===== src/rtl/voice_scheduler.sv =====
// voice_scheduler: maps the two held MIDI keys onto two stable oscillator
// slots and commits slot changes only on vsync rising edges. A frame
// cooldown separates consecutive commits.
module voice_scheduler #(
    parameter int BASE_KEY        = 48,
    parameter int COOLDOWN_FRAMES = 2,
    parameter int CNT_W           = 8
) (
    input  logic             clock,
    input  logic             reset_n,
    input  logic             midi_ready,
    input  logic [6:0]       key1_index,
    input  logic [6:0]       key2_index,
    input  logic             vsync,
    output logic [4:0]       freq_id1,
    output logic [4:0]       freq_id2,
    output logic             freq_valid1,
    output logic             freq_valid2,
    output logic             new_freq,
    output logic             pending,
    output logic [CNT_W-1:0] commit_count,
    output logic [CNT_W-1:0] coalesce_count
);

    localparam int         CD_W   = (COOLDOWN_FRAMES < 2) ? 1 : $clog2(COOLDOWN_FRAMES + 1);
    localparam logic [6:0] KEY_LO = 7'(BASE_KEY);
    localparam logic [6:0] KEY_HI = 7'(BASE_KEY + 31);

    typedef enum logic {
        READY,
        COOLDOWN
    } state_t;

    state_t            state_reg;
    state_t            state_next;
    logic [CD_W-1:0]   cnt_reg;
    logic [CD_W-1:0]   cnt_next;
    logic              commit;

    logic              prev_vsync;
    logic              vs_rise;

    // Pending (uncommitted) slot assignment.
    logic [4:0]        pend_id1;
    logic [4:0]        pend_id2;
    logic              pend_v1;
    logic              pend_v2;
    logic              pend_valid;

    // Decoded notes.
    logic              n1_v;
    logic              n2_v;
    logic [4:0]        n1_id;
    logic [4:0]        n2_id;

    // Basis the new event is evaluated against.
    logic              b_v1;
    logic              b_v2;
    logic [4:0]        b_id1;
    logic [4:0]        b_id2;

    // New slot assignment.
    logic              keep1;
    logic              keep2;
    logic              rem1;
    logic              rem2;
    logic              res_v1;
    logic              res_v2;
    logic [4:0]        res_id1;
    logic [4:0]        res_id2;

    // Committed values the new assignment is compared against.
    logic              t_v1;
    logic              t_v2;
    logic [4:0]        t_id1;
    logic [4:0]        t_id2;
    logic              differs;
    logic              coalesce;

    // A key is playable only inside the 32-key window starting at BASE_KEY.
    function automatic logic key_ok(input logic [6:0] key);
        return (key != 7'd0) && (key >= KEY_LO) && (key <= KEY_HI);
    endfunction

    function automatic logic [4:0] key_id(input logic [6:0] key);
        return 5'(key - KEY_LO);
    endfunction

    assign vs_rise = vsync & ~prev_vsync;
    assign pending = pend_valid;

    // Decode keys into at most two distinct notes; a duplicate second key is dropped.
    always_comb begin
        n1_v  = key_ok(key1_index);
        n1_id = key_id(key1_index);
        n2_id = key_id(key2_index);
        n2_v  = key_ok(key2_index) && !(n1_v && (n2_id == n1_id));
    end

    // Select the basis: the pending assignment if one exists, else the committed slots.
    always_comb begin
        if (pend_valid) begin
            b_v1  = pend_v1;
            b_id1 = pend_id1;
            b_v2  = pend_v2;
            b_id2 = pend_id2;
        end else begin
            b_v1  = freq_valid1;
            b_id1 = freq_id1;
            b_v2  = freq_valid2;
            b_id2 = freq_id2;
        end
    end

    // Keep slots whose note is still held, then place the remaining notes in free slots.
    always_comb begin
        keep1 = b_v1 && ((n1_v && (b_id1 == n1_id)) || (n2_v && (b_id1 == n2_id)));
        keep2 = b_v2 && ((n1_v && (b_id2 == n1_id)) || (n2_v && (b_id2 == n2_id)));
        rem1  = n1_v && !(keep1 && (b_id1 == n1_id)) && !(keep2 && (b_id2 == n1_id));
        rem2  = n2_v && !(keep1 && (b_id1 == n2_id)) && !(keep2 && (b_id2 == n2_id));

        // Unplaced slots are silenced but keep their previous id.
        res_v1  = keep1;
        res_id1 = b_id1;
        res_v2  = keep2;
        res_id2 = b_id2;

        if (rem1) begin
            if (!res_v1) begin
                res_v1  = 1'b1;
                res_id1 = n1_id;
            end else if (!res_v2) begin
                res_v2  = 1'b1;
                res_id2 = n1_id;
            end
        end
        if (rem2) begin
            if (!res_v1) begin
                res_v1  = 1'b1;
                res_id1 = n2_id;
            end else if (!res_v2) begin
                res_v2  = 1'b1;
                res_id2 = n2_id;
            end
        end
    end

    // Compare the new assignment with the committed slots (including a commit happening now).
    always_comb begin
        if (commit) begin
            t_v1  = pend_v1;
            t_id1 = pend_id1;
            t_v2  = pend_v2;
            t_id2 = pend_id2;
        end else begin
            t_v1  = freq_valid1;
            t_id1 = freq_id1;
            t_v2  = freq_valid2;
            t_id2 = freq_id2;
        end
        differs = (res_v1 != t_v1) || (res_v1 && t_v1 && (res_id1 != t_id1)) ||
                  (res_v2 != t_v2) || (res_v2 && t_v2 && (res_id2 != t_id2));
        // An event landing on a commit edge starts a new pending set, not a coalesce.
        coalesce = midi_ready && pend_valid && !commit && differs;
    end

    // Commit FSM: next state, cooldown count and commit strobe.
    always_comb begin
        state_next = state_reg;
        cnt_next   = cnt_reg;
        commit     = 1'b0;
        case (state_reg)
            READY: begin
                if (vs_rise && pend_valid) begin
                    commit = 1'b1;
                    if (COOLDOWN_FRAMES != 0) begin
                        state_next = COOLDOWN;
                        cnt_next   = CD_W'(COOLDOWN_FRAMES);
                    end
                end
            end
            COOLDOWN: begin
                if (vs_rise) begin
                    if (cnt_reg == CD_W'(1)) begin
                        state_next = READY;
                        cnt_next   = '0;
                    end else begin
                        cnt_next = cnt_reg - CD_W'(1);
                    end
                end
            end
            default: begin
                state_next = READY;
                cnt_next   = '0;
            end
        endcase
    end

    // FSM state and cooldown counter registers.
    always_ff @(posedge clock or negedge reset_n) begin
        if (!reset_n) begin
            state_reg <= READY;
            cnt_reg   <= '0;
        end else begin
            state_reg <= state_next;
            cnt_reg   <= cnt_next;
        end
    end

    // Delayed vsync for rising-edge detection.
    always_ff @(posedge clock or negedge reset_n) begin
        if (!reset_n) begin
            prev_vsync <= 1'b0;
        end else begin
            prev_vsync <= vsync;
        end
    end

    // Capture each MIDI event into the pending set; a commit retires it.
    always_ff @(posedge clock or negedge reset_n) begin
        if (!reset_n) begin
            pend_id1   <= '0;
            pend_id2   <= '0;
            pend_v1    <= 1'b0;
            pend_v2    <= 1'b0;
            pend_valid <= 1'b0;
        end else if (midi_ready) begin
            pend_id1   <= res_id1;
            pend_id2   <= res_id2;
            pend_v1    <= res_v1;
            pend_v2    <= res_v2;
            pend_valid <= differs;
        end else if (commit) begin
            pend_valid <= 1'b0;
        end
    end

    // Committed slot outputs and the one-cycle change strobe.
    always_ff @(posedge clock or negedge reset_n) begin
        if (!reset_n) begin
            freq_id1    <= '0;
            freq_id2    <= '0;
            freq_valid1 <= 1'b0;
            freq_valid2 <= 1'b0;
            new_freq    <= 1'b0;
        end else begin
            new_freq <= commit;
            if (commit) begin
                freq_id1    <= pend_id1;
                freq_id2    <= pend_id2;
                freq_valid1 <= pend_v1;
                freq_valid2 <= pend_v2;
            end
        end
    end

    // Diagnostic counters, wrapping silently.
    always_ff @(posedge clock or negedge reset_n) begin
        if (!reset_n) begin
            commit_count   <= '0;
            coalesce_count <= '0;
        end else begin
            if (commit) begin
                commit_count <= commit_count + CNT_W'(1);
            end
            if (coalesce) begin
                coalesce_count <= coalesce_count + CNT_W'(1);
            end
        end
    end

endmodule


===== config.mk =====
export PLATFORM = asap7
export DESIGN_NAME = voice_scheduler
export DESIGN_NICKNAME = d
export VERILOG_FILES = /design/src/rtl/voice_scheduler.sv
export SDC_FILE = /design/constraint.sdc
export NUM_CORES = 1
export LEC_CHECK = 0
export ABC_AREA = 1
export BUFFER_PORTS_ARGS = -buffer_cell BUFx4_ASAP7_75t_R
export CAP_MARGIN = 20
export CORE_MARGIN = 1
export CORE_UTILIZATION = 35
export CORNER = TC
export CTS_BUF_LIST = BUFx4_ASAP7_75t_R
export CTS_CLUSTER_SIZE = 25
export DETAILED_ROUTE_END_ITERATION = 10
export GPL_ROUTABILITY_DRIVEN = 0
export PLACE_DENSITY = 0.51
export REMOVE_ABC_BUFFERS = 1
export SYNTH_ARGS = -nofsm -noshare
export SYNTH_HDL_FRONTEND = slang
export SYNTH_SLANG_ARGS = --single-unit

===== constraint.sdc =====
# times in ps, capacitances in fF
create_clock -name clock -period 731 [get_ports clock]
set_input_delay 36.55 -clock clock [delete_from_list [all_inputs] [get_ports clock]]
set_output_delay 36.55 -clock clock [all_outputs]
set_load 1 [all_outputs]

===== asap7_excerpts/config.mk =====
# Excerpt of asap7/config.mk
# The design's config.mk overrides what is set with ?=.
export DONT_USE_CELLS          = *x1p*_ASAP7* *xp*_ASAP7*
export DONT_USE_CELLS          += SDF* ICG*
export PLACE_DENSITY ?= 0.60
export MIN_ROUTING_LAYER       ?= M2
export MIN_CLK_ROUTING_LAYER   ?= M4
export MAX_ROUTING_LAYER       ?= M7

===== asap7_excerpts/tech.lef =====
# Excerpt of asap7/lef/asap7_tech_1x_201209.lef
LAYER M1
  TYPE ROUTING ;
  DIRECTION VERTICAL ;
  PITCH 0.036 ;
  WIDTH 0.018 ;
END M1
LAYER M2
  TYPE ROUTING ;
  DIRECTION HORIZONTAL ;
  WIDTH 0.018 ;
  PITCH 0.045 0.036 ;
END M2
LAYER M3
  TYPE ROUTING ;
  DIRECTION VERTICAL ;
  PITCH 0.036 ;
  WIDTH 0.018 ;
END M3
LAYER M4
  TYPE ROUTING ;
  DIRECTION HORIZONTAL ;
  PITCH 0.048 ;
  WIDTH 0.024 ;
END M4
LAYER M5
  TYPE ROUTING ;
  DIRECTION VERTICAL ;
  PITCH 0.048 ;
  WIDTH 0.024 ;
END M5
LAYER M6
  TYPE ROUTING ;
  DIRECTION HORIZONTAL ;
  PITCH 0.064 ;
  WIDTH 0.032 ;
END M6
LAYER M7
  TYPE ROUTING ;
  DIRECTION VERTICAL ;
  PITCH 0.064 ;
  WIDTH 0.032 ;
  TYPE ROUTING ;
  DIRECTION VERTICAL ;
END M7
# Excerpt of asap7/lef/asap7sc7p5t_28_R_1x_220121a.lef
SITE asap7sc7p5t
  CLASS CORE ;
  SIZE 0.054 BY 0.270 ;
END asap7sc7p5t

===== asap7_excerpts/setRC.tcl =====
# Excerpt of asap7/setRC.tcl
# Resistance in kohm and capacitance in fF, per um of wire. Final timing uses extracted values instead.
set_layer_rc -layer M2 -resistance 4.62311E-02 -capacitance 1.84542E-01
set_layer_rc -layer M3 -resistance 3.63251E-02 -capacitance 1.53955E-01
set_layer_rc -layer M4 -resistance 2.03083E-02 -capacitance 1.89434E-01
set_layer_rc -layer M5 -resistance 1.93005E-02 -capacitance 1.71593E-01
set_layer_rc -layer M6 -resistance 1.18619E-02 -capacitance 1.76146E-01
set_layer_rc -layer M7 -resistance 1.25311E-02 -capacitance 1.47030E-01
set_wire_rc -signal -resistance 3.23151E-02 -capacitance 1.73323E-01
set_wire_rc -clock -resistance 5.13971E-02 -capacitance 1.44549E-01

===== asap7_excerpts/cells.lib =====
/* An excerpt, not the whole library; the values are those that the flow read. Cells: for some kinds
   of gate, the type with the most total area after synthesis of run 1. Some cells of the worst
   setup path after layout of run 1 are included. Some of that path's arcs have their delay table,
   in full. Where several tables fit an arc's edges, the slowest sets its delay; tables that set no
   delay on this path are left out. All files have the units and conditions of the first. Everything
   else is left out. */
/* asap7/lib/NLDM/asap7sc7p5t_OA_RVT_TT_nldm_211120.lib.gz */
library (asap7sc7p5t_OA_RVT_TT_nldm_211120) {
  delay_model : table_lookup;
  capacitive_load_unit (1,ff);
  leakage_power_unit : "1pW";
  time_unit : "1ps";
  voltage_unit : "1V";
  nom_temperature : 25;
  nom_voltage : 0.7;
  operating_conditions (PVT_0P7V_25C) {
    process : 1;
    temperature : 25;
    voltage : 0.7;
  }
  cell (OAI21x1_ASAP7_75t_R) {
    area : 0.11664;
    leakage_power () {
      value : 140.085;
    }
    pin (Y) {
      direction : output;
      function : "(!A1 * !A2) + (!B)";
    }
    pin (A1) {
      direction : input;
      capacitance : 1.1124;
    }
    pin (A2) {
      direction : input;
      capacitance : 0.952497;
    }
    pin (B) {
      direction : input;
      capacitance : 1.25069;
    }
  }
}
/* asap7/lib/NLDM/asap7sc7p5t_SEQ_RVT_TT_nldm_220123.lib */
library (asap7sc7p5t_SEQ_RVT_TT_nldm_220123) {
  cell (DFFASRHQNx1_ASAP7_75t_R) {
    area : 0.37908;
    leakage_power () {
      value : 288.555;
    }
    pin (QN) {
      direction : output;
      function : "IQN";
    }
    pin (CLK) {
      direction : input;
      capacitance : 0.462899;
    }
    pin (D) {
      direction : input;
      capacitance : 0.561679;
    }
    pin (RESETN) {
      direction : input;
      capacitance : 0.73979;
    }
    pin (SETN) {
      direction : input;
      capacitance : 1.07945;
    }
    ff (IQN,IQNN) {
      clear : "!SETN";
      clocked_on : "CLK";
      next_state : "!D";
      preset : "!RESETN";
    }
  }
}
/* asap7/lib/NLDM/asap7sc7p5t_SIMPLE_RVT_TT_nldm_211120.lib.gz */
library (asap7sc7p5t_SIMPLE_RVT_TT_nldm_211120) {
  lu_table_template (delay_template_7x7_x1) {
    variable_1 : input_net_transition;
    variable_2 : total_output_net_capacitance;
  }
  cell (NAND2x1_ASAP7_75t_R) {
    area : 0.08748;
    leakage_power () {
      value : 91.2355;
    }
    pin (Y) {
      direction : output;
      function : "(!A) + (!B)";
    }
    pin (A) {
      direction : input;
      capacitance : 0.990183;
    }
    pin (B) {
      direction : input;
      capacitance : 0.990331;
    }
  }
  cell (NAND2x2_ASAP7_75t_R) {
    area : 0.1458;
    pin (Y) {
      direction : output;
      function : "(!A) + (!B)";
      timing () {
        related_pin : "B";
        timing_sense : negative_unate;
        timing_type : combinational;
        cell_fall (delay_template_7x7_x1) {
          index_1 ("5, 10, 20, 40, 80, 160, 320");
          index_2 ("1.44, 2.88, 5.76, 11.52, 23.04, 46.08, 92.16");
          values ( \
            "6.6907, 8.81824, 12.998, 21.2762, 37.8452, 70.8431, 136.907", \
            "8.28015, 10.4692, 14.6821, 22.9604, 39.4887, 72.4821, 138.552", \
            "10.3667, 13.2746, 17.8812, 26.0806, 42.7069, 75.7396, 141.691", \
            "13.0418, 17.0663, 23.338, 32.9277, 49.4609, 82.2981, 148.243", \
            "16.1875, 21.5632, 30.1308, 43.3229, 62.8955, 95.7651, 161.889", \
            "19.5109, 26.8865, 38.7054, 56.6255, 83.0097, 122.877, 189.065", \
            "21.7025, 32.0302, 47.9906, 72.6383, 109.152, 162.403, 242.43" \
          );
        }
      }
    }
    pin (A) {
      direction : input;
      capacitance : 1.92205;
    }
    pin (B) {
      direction : input;
      capacitance : 2.03952;
    }
  }
  cell (NOR2x1_ASAP7_75t_R) {
    area : 0.08748;
    pin (Y) {
      direction : output;
      function : "(!A * !B)";
      timing () {
        related_pin : "B";
        timing_sense : negative_unate;
        timing_type : combinational;
        cell_fall (delay_template_7x7_x1) {
          index_1 ("5, 10, 20, 40, 80, 160, 320");
          index_2 ("0.72, 1.44, 2.88, 5.76, 11.52, 23.04, 46.08");
          values ( \
            "7.43746, 9.9339, 14.7059, 24.0768, 42.7838, 80.1094, 154.764", \
            "9.06089, 11.5417, 16.4448, 25.7787, 44.5342, 81.8424, 156.466", \
            "11.6821, 14.8341, 19.867, 29.299, 48.0189, 85.2409, 159.968", \
            "15.2783, 19.5744, 26.2043, 36.3938, 55.0684, 92.5107, 166.811", \
            "20.1884, 25.9605, 35.1044, 48.7026, 69.7167, 107.044, 181.205", \
            "26.9752, 34.8514, 47.2917, 66.0905, 94.0984, 135.964, 210.14", \
            "36.3657, 47.0843, 63.6853, 89.4632, 127.108, 184.665, 268.804" \
          );
        }
      }
    }
    pin (A) {
      direction : input;
      capacitance : 1.00136;
    }
    pin (B) {
      direction : input;
      capacitance : 1.01718;
    }
  }
  cell (XNOR2x1_ASAP7_75t_R) {
    area : 0.17496;
    pin (Y) {
      direction : output;
      function : "(A * B) + (!A * !B)";
      timing () {
        related_pin : "B";
        timing_sense : positive_unate;
        timing_type : combinational;
        when : "A";
        cell_fall (delay_template_7x7_x1) {
          index_1 ("5, 10, 20, 40, 80, 160, 320");
          index_2 ("0.72, 1.44, 2.88, 5.76, 11.52, 23.04, 46.08");
          values ( \
            "17.3507, 19.8004, 24.2503, 32.6754, 49.1452, 81.8777, 147.213", \
            "19.1761, 21.5968, 26.0556, 34.4887, 50.9703, 83.7253, 149.04", \
            "22.696, 25.1206, 29.5674, 38.0097, 54.4997, 87.2699, 152.594", \
            "28.4958, 30.9651, 35.5032, 43.9435, 60.4816, 93.2513, 158.608", \
            "36.5114, 39.0664, 43.6352, 52.0927, 68.6626, 101.473, 166.807", \
            "47.3347, 50.1134, 54.8961, 63.4127, 79.9219, 112.735, 178.112", \
            "62.1633, 65.3265, 70.4781, 79.2042, 95.6688, 128.389, 193.74" \
          );
        }
      }
    }
    pin (A) {
      direction : input;
      capacitance : 1.51956;
    }
    pin (B) {
      direction : input;
      capacitance : 1.51635;
    }
  }
}

Cells and area after synthesis of run 1, for the excerpt's cell types
{"cell": "DFFASRHQNx1", "count": 46, "area_um2": 17.438}
{"cell": "NAND2x1", "count": 99, "area_um2": 8.661}
{"cell": "OAI21x1", "count": 64, "area_um2": 7.465}
{"cell": "NOR2x1", "count": 76, "area_um2": 6.648}
{"cell": "NAND2x2", "count": 4, "area_um2": 0.583}
{"cell": "XNOR2x1", "count": 2, "area_um2": 0.350}
{"cell": "types not in the excerpt (25)", "count": 329, "area_um2": 31.187}
{"cell": "all cells", "count": 620, "area_um2": 72.331}

Cell delays on the worst setup path of the routed design of run 1
With extracted wires. A load is pins plus wire; the timer also models wire resistance, so a delay can differ from the table's value at that load.
{"block": "layout_path_start", "kind": "reg2reg", "launch_clock_arrival_ps": 60.2}
{"cell": "DFFASRHQNx1", "pins": "CLK to QN", "edge_in_out": "rise to fall", "wire_delay_in_ps": 0.0, "input_transition_ps": 29.7, "fanout": 2, "load_cap_fF": 2.44, "arc_delay_ps": 72.2, "t_out_ps": 132.4}
{"cell": "INVx2", "pins": "A to Y", "edge_in_out": "fall to rise", "wire_delay_in_ps": 0.1, "input_transition_ps": 35.5, "fanout": 22, "load_cap_fF": 23.11, "arc_delay_ps": 57.7, "t_out_ps": 190.1}
{"cell": "NOR2x1", "pins": "B to Y", "edge_in_out": "rise to fall", "wire_delay_in_ps": 5.7, "input_transition_ps": 113.2, "fanout": 4, "load_cap_fF": 4.22, "arc_delay_ps": 47.2, "t_out_ps": 243.1}
{"cell": "OAI21x1", "pins": "A2 to Y", "edge_in_out": "fall to rise", "wire_delay_in_ps": 0.6, "input_transition_ps": 56.1, "fanout": 1, "load_cap_fF": 1.01, "arc_delay_ps": 21.4, "t_out_ps": 265.1}
{"cell": "NAND2x1", "pins": "A to Y", "edge_in_out": "rise to fall", "wire_delay_in_ps": 0.0, "input_transition_ps": 23.9, "fanout": 2, "load_cap_fF": 2.35, "arc_delay_ps": 16.6, "t_out_ps": 281.8}
{"cell": "NAND3x1", "pins": "C to Y", "edge_in_out": "fall to rise", "wire_delay_in_ps": 0.2, "input_transition_ps": 21.0, "fanout": 2, "load_cap_fF": 2.83, "arc_delay_ps": 28.6, "t_out_ps": 310.6}
{"cell": "NOR3x1", "pins": "A to Y", "edge_in_out": "rise to fall", "wire_delay_in_ps": 0.4, "input_transition_ps": 38.0, "fanout": 1, "load_cap_fF": 1.19, "arc_delay_ps": 19.2, "t_out_ps": 330.1}
{"cell": "OAI21x1", "pins": "A2 to Y", "edge_in_out": "fall to rise", "wire_delay_in_ps": 0.1, "input_transition_ps": 22.8, "fanout": 6, "load_cap_fF": 7.94, "arc_delay_ps": 42.9, "t_out_ps": 373.1}
{"cell": "OAI21x1", "pins": "A2 to Y", "edge_in_out": "rise to fall", "wire_delay_in_ps": 0.6, "input_transition_ps": 78.2, "fanout": 9, "load_cap_fF": 12.09, "arc_delay_ps": 57.3, "t_out_ps": 431.0}
{"cell": "AOI21x1", "pins": "A2 to Y", "edge_in_out": "fall to rise", "wire_delay_in_ps": 1.0, "input_transition_ps": 87.7, "fanout": 8, "load_cap_fF": 12.45, "arc_delay_ps": 76.8, "t_out_ps": 508.8}
{"cell": "NAND2x2", "pins": "B to Y", "edge_in_out": "rise to fall", "wire_delay_in_ps": 0.5, "input_transition_ps": 124.0, "fanout": 3, "load_cap_fF": 3.30, "arc_delay_ps": 25.9, "t_out_ps": 535.1}
{"cell": "NAND2x1", "pins": "A to Y", "edge_in_out": "fall to rise", "wire_delay_in_ps": 0.3, "input_transition_ps": 34.5, "fanout": 1, "load_cap_fF": 1.09, "arc_delay_ps": 21.7, "t_out_ps": 557.1}
{"cell": "NAND2x1", "pins": "B to Y", "edge_in_out": "rise to fall", "wire_delay_in_ps": 0.1, "input_transition_ps": 21.9, "fanout": 3, "load_cap_fF": 3.80, "arc_delay_ps": 20.7, "t_out_ps": 577.9}
{"cell": "XNOR2x1", "pins": "B to Y", "edge_in_out": "fall to fall", "wire_delay_in_ps": 0.3, "input_transition_ps": 29.3, "fanout": 1, "load_cap_fF": 1.20, "arc_delay_ps": 27.0, "t_out_ps": 605.3}
{"cell": "NOR2x1", "pins": "A to Y", "edge_in_out": "fall to rise", "wire_delay_in_ps": 0.1, "input_transition_ps": 17.6, "fanout": 1, "load_cap_fF": 1.54, "arc_delay_ps": 16.4, "t_out_ps": 621.7}
{"cell": "AOI21x1", "pins": "A1 to Y", "edge_in_out": "rise to fall", "wire_delay_in_ps": 0.2, "input_transition_ps": 19.5, "fanout": 1, "load_cap_fF": 1.92, "arc_delay_ps": 16.0, "t_out_ps": 638.0}
{"cell": "OAI21x1", "pins": "A1 to Y", "edge_in_out": "fall to rise", "wire_delay_in_ps": 0.4, "input_transition_ps": 20.7, "fanout": 8, "load_cap_fF": 9.80, "arc_delay_ps": 49.8, "t_out_ps": 688.2}
{"cell": "XOR2x1", "pins": "A to Y", "edge_in_out": "rise to rise", "wire_delay_in_ps": 2.2, "input_transition_ps": 94.5, "fanout": 1, "load_cap_fF": 0.71, "arc_delay_ps": 34.6, "t_out_ps": 725.1}
{"block": "layout_capture", "arrival_time_ps": 725.2, "required_ps": 776.6, "slack_ps": 51.4}

==> results.md, run 1 <==
- CP bufs+invs: 1
- Num CTS Buffers: 5
- Gr busiest metal: M2
- Via count: 5044
- Net Sw Frac: around half
- Hold Crit Class: in2async
- I/O pins: 48
- Comb pwr share: around two thirds
- Clk slew on worst S/H paths: ~32 ps
- Pwr per Cell Area: between 6000 and 7000 nW/um2
- First-pass GRT wire length: between 2000 and 3000 um
- Layout area overhead: 12.40%
- Port Buffer Count: between 40 and 50
- Drt initial violations: approximately 110
- M2 Usage GRT: between 10% and 20%
- H-tree depth: 2
- Post-route setup slack: 51.36 ps
- Die ar.: 268.1 um2
- RSZ-0062 raised after global routing: false
- CP max-delay cell: AOI21x1
- R2R Setup Slk: just over 50 ps
- Die height: between 15 and 20 um
- R2r endpoint: coalesce_count[0]
- Inst Count DP: 786
- Mapped Area: 72.33 um2
- Maximum root-to-sink buffer count: 2
- Routed wire length: approximately 1600 um
- Multi-input logic area: between 40 and 50 um2
- Final non-filler cell total: 801
- Die W: 16.38 um
- Global Route M3 Usage: approximately 16%
- Outcome: complete, no violations
- Fin. max-slew vios: 0
- Largest net degree at the start of global routing: 47
- Fin. Hold Viols: 0
- Worst setup path class: reg2reg
- M2 wire length: 668 um
- Worst vdd rail ir drop: around 0.0015 V
- Ratio of final minimum period to clock period: a little over 90%
- DR WL/cell: slightly below 2 um
- Internal Power: 262.3 uW
- DRC Markers: 0
- Worst-Margin Slew: about 150 ps
- Pre-CTS setup slack: between 30 and 40 ps
- CP delay by family, top: compound AO/OA/AOI/OAI gates
- Number of synthesized register bits: between 40 and 50
- Largest registers: coalesce_count: 8 flops, commit_count: 8 flops
- Vias in the first global route: 4996
- Net load switching power: about 270 uW
- FFs w/ async S/R, synth: 100.0%
- Slew headroom: 53.01%
- GRT Residual Overflow: 0
- Vias/cell: roughly 6.3
- Worst Path Max Fanout: 22
- Root buffer cell: BUFx4
- Commonest non-fill, non-tap cell in the layout: INVx1
- Synth cell types: 31
- Core area: approximately 200 um2
- Global Route M4 Usage: between 1.5 and 2%
- M4 Routed Length: about 85 um
- Crit-path cells: INVx2, NOR2x1, OAI21x1, NAND2x1, NAND3x1, NOR3x1, OAI21x1, OAI21x1, AOI21x1, NAND2x2, NAND2x1, NAND2x1, XNOR2x1, NOR2x1, AOI21x1, OAI21x1, XOR2x1
- Clock sink count: 46
- Primary FF master, synth: DFFASRHQNx1
- Fillers: 1083
- Pleak: 0.05650 uW
- Minimum clock period: 679.6 ps
- Warning count from the yosys run: 1
- FF-to-FF path depth: 17
- Drt first pass iters: 2
- Cells after Synth: a little over 600
- Initial Util: a little over a third
- M3 wire len: ~810 um
- Register area share after synthesis: between 20 and 25%
- Most frequent cells in the layout: 100 x INVx1, 99 x NAND2x1, 76 x NOR2x1
- DP HPWL: 1246 um
- Cell row count: between 50 and 60
- Final nets: just over 700
- Final setup vio count: 0
- Clock Power Share: ~8.7%
- Fmax: approximately 1.5 GHz
- Worst R2R Start: pending
- WP data arrival: slightly above 700 ps
- Sequential cell area: approximately 17 um2
- Final ANT Viol Nets: 0
- Overall Global Routing Usage: roughly 7.5%
- Antenna fix cells: 0
- Hold Worst Slack: 0.1636 ps
- Most used cell, CP: OAI21x1
- Share of layout cells above drive strength 1: between 10% and 20%
- Part of the power in registers: 23.2%
- Worst clock skew: between 5 and 6 ps
- Max incr delay on CP: 77 ps
- Worst-skew pair later-pin latency: roughly 63 ps
- Avg Inst Size Synth: about 0.12 um2
- Max capacitance violation total: 0
- Worst setup SP type: flip-flop
- Critical Path End Type: flip-flop
- Worst Path Required: between 700 and 800 ps
- TritonCTS clock tree: done
synthesized netlist by cell type (2+ instances only):
master / n / share of area (%)
OR3x1: 6 / 0.73
DFFASRHQNx1: 46 / 24
NAND2x1: 99 / 12
INVx2: 3 / 0.24
NOR2x1: 76 / 9.2
XNOR2x1: 2 / 0.48
XOR2x2: 24 / 5.3
INVx1: 100 / 6.0
XNOR2x2: 5 / 1.1
BUFx2: 23 / 2.3
NAND3x1: 26 / 5.8
BUFx3: 4 / 0.48
NOR3x1: 11 / 2.4
BUFx6f: 3 / 0.60
AOI21x1: 39 / 6.3
NAND2x2: 4 / 0.81
INVx3: 2 / 0.20
BUFx4f: 3 / 0.48
AO21x1: 32 / 3.9
AND3x1: 24 / 2.9
OAI21x1: 64 / 10
AND2x2: 10 / 1.2
OA21x2: 3 / 0.42
NOR2x2: 4 / 0.81
cell type report:
| cell class | instances | area share (%) |
|---|---|---|
| multi-input combinational | 434 | 58.07 |
| sequential | 46 | 21.45 |
| timing repair buffer | 58 | 7.174 |
| inverter | 105 | 5.775 |
| tap | 104 | 3.730 |
| tie | 46 | 2.475 |
| clock inverter | 3 | 0.6994 |
| clock buffer | 5 | 0.6277 |
how the worst max path moves through the flow:
stage,from,endpoint,slack (ps),cells past startpoint
global placement,pending,coalesce_count[0],45,18
global route,pending,coalesce_count[5],17,18
finish,pending,coalesce_count[0],51,17
detailed placement,pending,coalesce_count[4],30,18
CTS,pending,coalesce_count[2],31,18
floorplan,pending,coalesce_count[2],-170,19
metrics by stage:
step / instance area, um2 / setup TNS [ps] / power, uW / utilization [%]
final: 81.30 / 0 / 529.2 / 40.46
after global routing: 81.30 / 0 / 555.8 / 40.46
after CTS: 80.76 / 0 / 533.7 / 40.20
after detailed placement: 79.46 / 0 / 486.5 / 39.55
after global placement: 79.46 / 0 / 484.6 / 39.55
after floorplan: 71.22 / -1960 / 414.5 / -
layer usage:
metal  vias up  share of wire (%)
M6           0                  0
M3         173                 51
M7           -                  0
M5           0                1.6
M4          22                5.4
M1        2025                  -
M2        2824                 42
logic make-up (layout without fill, tap and decap cells):
logic type | count (synthesis) | count (layout) | synth area share, %
simple gates | 263 | 263 | 36.83
compound gates | 139 | 139 | 21.10
buf+inv | 139 | 171 | 10.74
flops | 46 | 46 | 24.11
xor+xnor | 32 | 32 | 7.156
other cells | 1 | 46 | 0.06047
power groups by stage:
stage | logic (uW) | clock network (uW) | registers, uW
floorplan | 286 | 0 | 129
global placement | 359 | 0 | 125
CTS | 363 | 47.7 | 123
finish | 360 | 46.3 | 123
detailed placement | 361 | 0 | 125
global route | 381 | 49.8 | 125
timing repair:
| action | 4_1_cts | 5_1_grt |
|---|---|---|
| setup endpoints to repair | 0 | 6 |
| setup buffers | 0 | 4 |
| resized for setup | 0 | 1 |
| hold buffers | 3 | 0 |
| endpoints found under the hold margin | 47 | 0 |
(Power assumes the default switching activity.)
==> inputs of run 2 (changes only) <==
--- a/config.mk
+++ b/config.mk
@@ -12,10 +12,9 @@
 export CORE_UTILIZATION = 35
 export CORNER = TC
 export CTS_BUF_LIST = BUFx4_ASAP7_75t_R
-export CTS_CLUSTER_SIZE = 25
+export CTS_CLUSTER_SIZE = 24
 export DETAILED_ROUTE_END_ITERATION = 10
 export GPL_ROUTABILITY_DRIVEN = 0
-export PLACE_DENSITY = 0.51
 export REMOVE_ABC_BUFFERS = 1
 export SYNTH_ARGS = -nofsm -noshare
 export SYNTH_HDL_FRONTEND = slang
==> results.md, run 2 (synthesis results as in run 1) <==
- Worst-skew pair later-pin latency: 60 ps (was 63 ps)
- Sequential cell area: 17.44 um2 (unchanged)
- Die height: 16.38 um (unchanged)
- Via count: 5009 (was 5044)
- M2 wire length: 635 um (was 668 um)
- Multi-input logic area: 47.08 um2 (was 47.21 um2)
- Worst clock skew: 3.517 ps (was 5.594 ps)
- Layout area overhead: 11.73% (was 12.40%)
- Slew headroom: 53.07% (was 53.01%)
- Routed wire length: 1528 um (was 1588 um)
- Worst setup path class: reg2reg (unchanged)
- Pleak: 0.05602 uW (was 0.05650 uW)
- GRT Residual Overflow: 0 (unchanged)
- Share of layout cells above drive strength 1: 17.91% (was 17.93%)
- Worst vdd rail ir drop: 0.001498 V (was 0.001549 V)
- R2R Setup Slk: 74 ps (was 51 ps)
- First-pass GRT wire length: 2445 um (was 2546 um)
- CTS-repair resized insts: 0 (unchanged)
- Final non-filler cell total: 802 (was 801)
- Fillers: 1057 (was 1083)
- Max capacitance violation total: 0 (unchanged)
- Die ar.: 268.1 um2 (unchanged)
- DRC Markers: 0 (unchanged)
- DP HPWL: 1235 um (was 1246 um)
- Largest net degree at the start of global routing: 47 (unchanged)
- I/O pins: 48 (unchanged)
- Highest Signal Layer: M5 (unchanged)
- M3 wire len: 754 um (was 807 um)
- Worst Path Max Fanout: 37 (was 22)
- WP data arrival: 700 ps (was 725 ps)
- Overall Global Routing Usage: 7.165% (was 7.499%)
- Hold Crit Class: in2async (unchanged)
- Largest registers: coalesce_count: 8 flops, commit_count: 8 flops (unchanged)
- FF-to-FF path depth: 18 (was 17)
- Commonest non-fill, non-tap cell in the layout: INVx1 (unchanged)
- Most frequent cells in the layout: 100 x INVx1, 99 x NAND2x1, 76 x NOR2x1 (unchanged)
- DR WL/cell: 1.905 um (was 1.983 um)
- M4 Routed Length: 108 um (was 85 um)
- Fin. Hold Viols: 0 (unchanged)
- Pwr per Cell Area: 6473 nW/um2 (was 6510 nW/um2)
- Cell row count: 52 (unchanged)
- Vias/cell: 6.246 (was 6.297)
- Hold Worst Slack: 0.6621 ps (was 0.1636 ps)
- Port Buffer Count: 47 (unchanged)
- Num CTS Buffers: 5 (unchanged)
- Maximum root-to-sink buffer count: 2 (unchanged)
- Outcome: complete, no violations (unchanged)
- Drt initial violations: 110 (was 107)
- TritonCTS clock tree: done (unchanged)
- Final nets: 715 (was 714)
- RSZ-0062 raised after global routing: false (unchanged)
- Ratio of final minimum period to clock period: 89.92% (was 92.97%)
- Initial Util: 36.00% (unchanged)
- Die W: 16.38 um (unchanged)
- Root buffer cell: BUFx4 (unchanged)
- Inst Count DP: 791 (was 786)
- Fmax: 1.521 GHz (was 1.471 GHz)
- Vias in the first global route: 4883 (was 4996)
- Worst Path Required: 774 ps (was 777 ps)
- Drt first pass iters: 4 (was 2)
- Worst setup SP type: flip-flop (unchanged)
- Antenna fix cells: 0 (unchanged)
- Minimum clock period: 657.3 ps (was 679.6 ps)
- Final setup vio count: 0 (unchanged)
- Cts-stage hold buffer count: 3 (unchanged)
- Fin. max-slew vios: 0 (unchanged)
- Final setup TNS: 0 ps (unchanged)
- H-tree depth: 2 (unchanged)
- Clock sink count: 46 (unchanged)
- Clk slew on worst S/H paths: 29 ps (was 32 ps)
- Postcts setup bufs: 0 (unchanged)
- Core area: 200.9 um2 (unchanged)
- Critical Path End Type: flip-flop (unchanged)
- R2r endpoint: coalesce_count[4] (was coalesce_count[0])
- Worst R2R Start: pending (unchanged)
- Worst-Margin Slew: 150.2 ps (was 150.4 ps)
- Final ANT Viol Nets: 0 (unchanged)
[run 2: layout make-up]
cell class / instances / share of cell area (%)
Clock buffer: 5 / 0.6314
Clock inverter: 3 / 0.3067
Inverter: 105 / 5.809
Multi-Input combinational cell: 434 / 58.25
Sequential cell: 46 / 21.58
Tap cell: 104 / 3.752
Tie cell: 46 / 2.490
Timing Repair Buffer: 59 / 7.180
[run 2: power by group]
| part | switching [uW] | internal [uW] |
|---|---|---|
| Combinational | 213 | 146 |
| Sequential | 22.2 | 101 |
| Clock | 27.2 | 14.4 |
[run 2: worst max-delay path by stage]
| stage | from | cells after the start | end |
|---|---|---|---|
| final | pending | 18 | coalesce_count[4] |
| after CTS | pending | 19 | coalesce_count[4] |
| after floorplan | pending | 19 | coalesce_count[2] |
| after global placement | pending | 19 | coalesce_count[0] |
| after detailed placement | pending | 19 | coalesce_count[0] |
| after global routing | pending | 18 | coalesce_count[4] |
[run 2: critical path: stages, from the launching register on]
cell and delay (ps):
DFFASRHQNx1 67, BUFx3 67, NOR2x1 53, OAI21x1 25, NAND2x1 18, INVx1 14
NOR2x1 14, NAND3x1 18, AOI21x1 18, AOI21x1 46, NOR3x1 64, NAND2x1 41
INVx1 24, OR3x1 35, NAND3x1 18, OAI21x1 15, AOI21x1 43, NAND2x1 18
NAND2x1 17
[run 2: metrics by stage]
stage               utilization [%]  setup slack (ps)  cell area, um2  power (uW)
global placement              39.74             87.78           79.84       481.4
global route                  40.23             44.55           80.82       547.9
floorplan                         -            -170.4           71.22       414.5
detailed placement            39.74             81.17           79.84       485.3
CTS                           40.23             78.77           80.82       527.7
finish                        40.23             73.70           80.82       523.1
[run 2: per-layer routing]
layer / vias up / track usage [%]
M5: 0 / 1.256
M3: 214 / 14.53
M2: 2741 / 17.20
M4: 26 / 1.757
M6: 0 / 0
M1: 2028 / -
M7: - / 0
==> inputs of run 3 (changes only) <==
--- a/config.mk
+++ b/config.mk
@@ -5,7 +5,6 @@
 export SDC_FILE = /design/constraint.sdc
 export NUM_CORES = 1
 export LEC_CHECK = 0
-export ABC_AREA = 1
 export BUFFER_PORTS_ARGS = -buffer_cell BUFx4_ASAP7_75t_R
 export CAP_MARGIN = 20
 export CORE_MARGIN = 1
==> results.md, run 3 <==
- Outcome: complete, no violations (unchanged)
- Crit-path cells: BUFx3, AND2x2, AO21x1, AO22x1, OR4x2, OA211x2, AND2x6, OR4x1, AO32x1, XNOR2x2, AND5x1, NOR2x1, OAI21x1, OR5x1, XNOR2x1 (was BUFx3, NOR2x1, OAI21x1, NAND2x1, INVx1, NOR2x1, NAND3x1, AOI21x1, AOI21x1, NOR3x1, NAND2x1, INVx1, OR3x1, NAND3x1, OAI21x1, AOI21x1, NAND2x1, NAND2x1)
- Num CTS Buffers: 5 (unchanged)
- Cell row count: 44 (was 52)
- Most frequent cells after synthesis: 56 x INVx1, 46 x DFFASRHQNx1, 35 x AO21x1 (was 100 x INVx1, 99 x NAND2x1, 76 x NOR2x1)
- Core Util, Final: 42.34% (was 40.23%)
- Die height: 14.13 um (was 16.38 um)
- Pleak: 0.04533 uW (was 0.05602 uW)
- Synth cell types: 44 (was 31)
- Largest registers: coalesce_count: 8 flops, commit_count: 8 flops (unchanged)
- CP bufs+invs: 1 (was 3)
- Primary FF master, synth: DFFASRHQNx1 (unchanged)
- Max incr delay on CP: 68 ps (was 67 ps)
- Postcts setup bufs: 0 (unchanged)
- Worst-Margin Slew: 139.4 ps (was 150.2 ps)
- Worst Path Max Fanout: 16 (was 37)
- Vias/cell: 6.750 (was 6.246)
- Most instantiated library cell after synthesis: INVx1 (unchanged)
- Fin. max-slew vios: 0 (unchanged)
- Via count: 3834 (was 5009)
- Final ANT Viol Nets: 0 (unchanged)
- Avg Inst Size Synth: 0.1334 um2 (was 0.1167 um2)
- Max capacitance violation total: 0 (unchanged)
- Critical Path End Type: flip-flop (unchanged)
- WP data arrival: 656 ps (was 700 ps)
- Die W: 14.13 um (was 16.38 um)
- Share of layout cells above drive strength 1: 35.21% (was 17.91%)
- First-pass GRT wire length: 1763 um (was 2445 um)
- Core area: 143.7 um2 (was 200.9 um2)
- Layout area overhead: 18.12% (was 11.73%)
- Inst Count DP: 557 (was 791)
- Worst setup path class: reg2reg (unchanged)
- Placed Area: 59.87 um2 (was 79.84 um2)
- Die ar.: 199.7 um2 (was 268.1 um2)
- Commonest non-fill, non-tap cell in the layout: INVx1 (unchanged)
- Port Buffer Count: 47 (unchanged)
- RSZ-0062 raised after global routing: false (unchanged)
- DP HPWL: 868.3 um (was 1235 um)
- Cells after Synth: 386 (was 620)
- Yosys top cell area share: 33.85% (was 24.11%)
- Total power: 401.1 uW (was 523.1 uW)
- H-tree depth: 2 (unchanged)
- Antenna fix cells: 0 (unchanged)
- Worst clock skew: 4.186 ps (was 3.517 ps)
- Synth area leaders: DFFASRHQNx1 34%, XNOR2x2 7.2%, AO21x1 5.9% (was DFFASRHQNx1 24%, NAND2x1 12%, OAI21x1 10%)
- Clock sink count: 46 (unchanged)
- Final non-filler cell total: 568 (was 802)
- Cell accounting for the most synthesized area: DFFASRHQNx1 (unchanged)
- Final setup TNS: 0 ps (unchanged)
- Root buffer cell: BUFx4 (unchanged)
- Drt first pass iters: 4 (unchanged)
- Worst vdd rail ir drop: 0.001367 V (was 0.001498 V)
- Register area share after synthesis: 33.85% (was 24.11%)
- Worst Path Required: 772 ps (was 774 ps)
- I/O pins: 48 (unchanged)
- DRC Markers: 0 (unchanged)
- Final Cell Area: 60.84 um2 (was 80.82 um2)
- GRT Residual Overflow: 0 (unchanged)
- Worst setup SP type: flip-flop (unchanged)
- Mapped Area: 51.51 um2 (was 72.33 um2)
- Clk slew on worst S/H paths: 26 ps (was 29 ps)
- Initial Util: 35.85% (was 36.00%)
- Routed wire length: 1098 um (was 1528 um)
- FFs w/ async S/R, synth: 100.0% (unchanged)
- Worst-skew pair later-pin latency: 59 ps (was 60 ps)
- Fin. Hold Viols: 0 (unchanged)
- Warning count from the yosys run: 1 (unchanged)
- Overall Global Routing Usage: 6.894% (was 7.165%)
- Number of synthesized register bits: 46 (unchanged)
- Ratio of final minimum period to clock period: 84.16% (was 89.92%)
- DR WL/cell: 1.933 um (was 1.905 um)
- Hold Crit Class: in2async (unchanged)
- CP max-delay cell: DFFASRHQNx1 (was BUFx3)
- TritonCTS clock tree: done (unchanged)
- Most frequent cells in the layout: 56 x INVx1, 52 x BUFx4, 46 x DFFASRHQNx1, 46 x TIEHIx1, 35 x AO21x1 (was 100 x INVx1, 99 x NAND2x1, 76 x NOR2x1)
- CP delay by family, top: simple AND/OR/NAND/NOR gates (unchanged)
- Fmax: 1.625 GHz (was 1.521 GHz)
- Final nets: 497 (was 715)
- Slew headroom: 56.44% (was 53.07%)
- Vias in the first global route: 3469 (was 4883)
- Maximum root-to-sink buffer count: 2 (unchanged)
- Pwr per Cell Area: 6592 nW/um2 (was 6473 nW/um2)
- Drt initial violations: 84 (was 110)
- Minimum clock period: 615.2 ps (was 657.3 ps)
- Largest net degree at the start of global routing: 47 (unchanged)
- Final setup vio count: 0 (unchanged)
==> run 3: final timing paths <==
path                       startpoint                 to  slack, ps  depth (start not counted)
max                           pending  coalesce_count[4]        116                         15
min                           reset_n  coalesce_count[3]          6                          2
max reg2reg                   pending  coalesce_count[4]        116                         15
min reg2reg                   pend_v1            pend_v1         61                          1
max in group asynchronous     reset_n        pend_id1[2]        689                          2
min in group clock         midi_ready        pend_id2[4]          9                          2
==> run 3: cell families (layout without fill, tap and decap cells) <==
logic type                after synthesis  in the layout  synth area share (%)
and+or+nand+nor                       130            130                 24.48
DFF                                    46             46                 33.85
other                                   1             46               0.08491
AOI/OAI and AO/OA                     105            105                 22.98
buffers and inverters                  67            116                 6.935
xor gates and xnor gates               37             37                 11.66
==> run 3: metal layers <==
metal	routed length [um]	global-route usage (%)	vias to the layer above	share of wire, %
M2	463	17.11	2157	42
M6	0	0	0	0
M1	-	-	1452	-
M5	25	1.668	0	2.3
M3	520	13.32	197	47
M4	90	1.497	28	8.2
M7	0	0	-	0
==> run 3: cell type report <==
type                            instances  area (um2)
Inverter                               57       2.508
Fill cell                             765       82.86
Tap cell                               88       2.566
Clock inverter                          3      0.2479
Multi-Input combinational cell        272       30.46
Sequential cell                        46       17.44
Timing Repair Buffer                   51       5.103
Tie cell                               46       2.012
Clock buffer                            5      0.5103
==> run 3: per-stage QoR <==
| step | setup slack, ps | hold slack (ps) |
|---|---|---|
| floorplan | 108.4 | 15.39 |
| global placement | 127.1 | 50.96 |
| detailed placement | 118.6 | 51.02 |
| CTS | 116.9 | 8.262 |
| global route | 99.89 | 7.978 |
| finish | 115.8 | 5.584 |
==> run 3: power breakdown <==
part | total (uW) | switching (uW) | internal [uW]
Clock | 40.0 | 25.7 | 14.3
Sequential | 133 | 25.1 | 108
Combinational | 228 | 103 | 125
==> run 3: timing repair <==
| item | 4_1_cts | 5_1_grt |
|---|---|---|
| hold buffers | 3 | 0 |
| hold endpoints to repair | 41 | 0 |
| gates resized for setup | 0 | 0 |
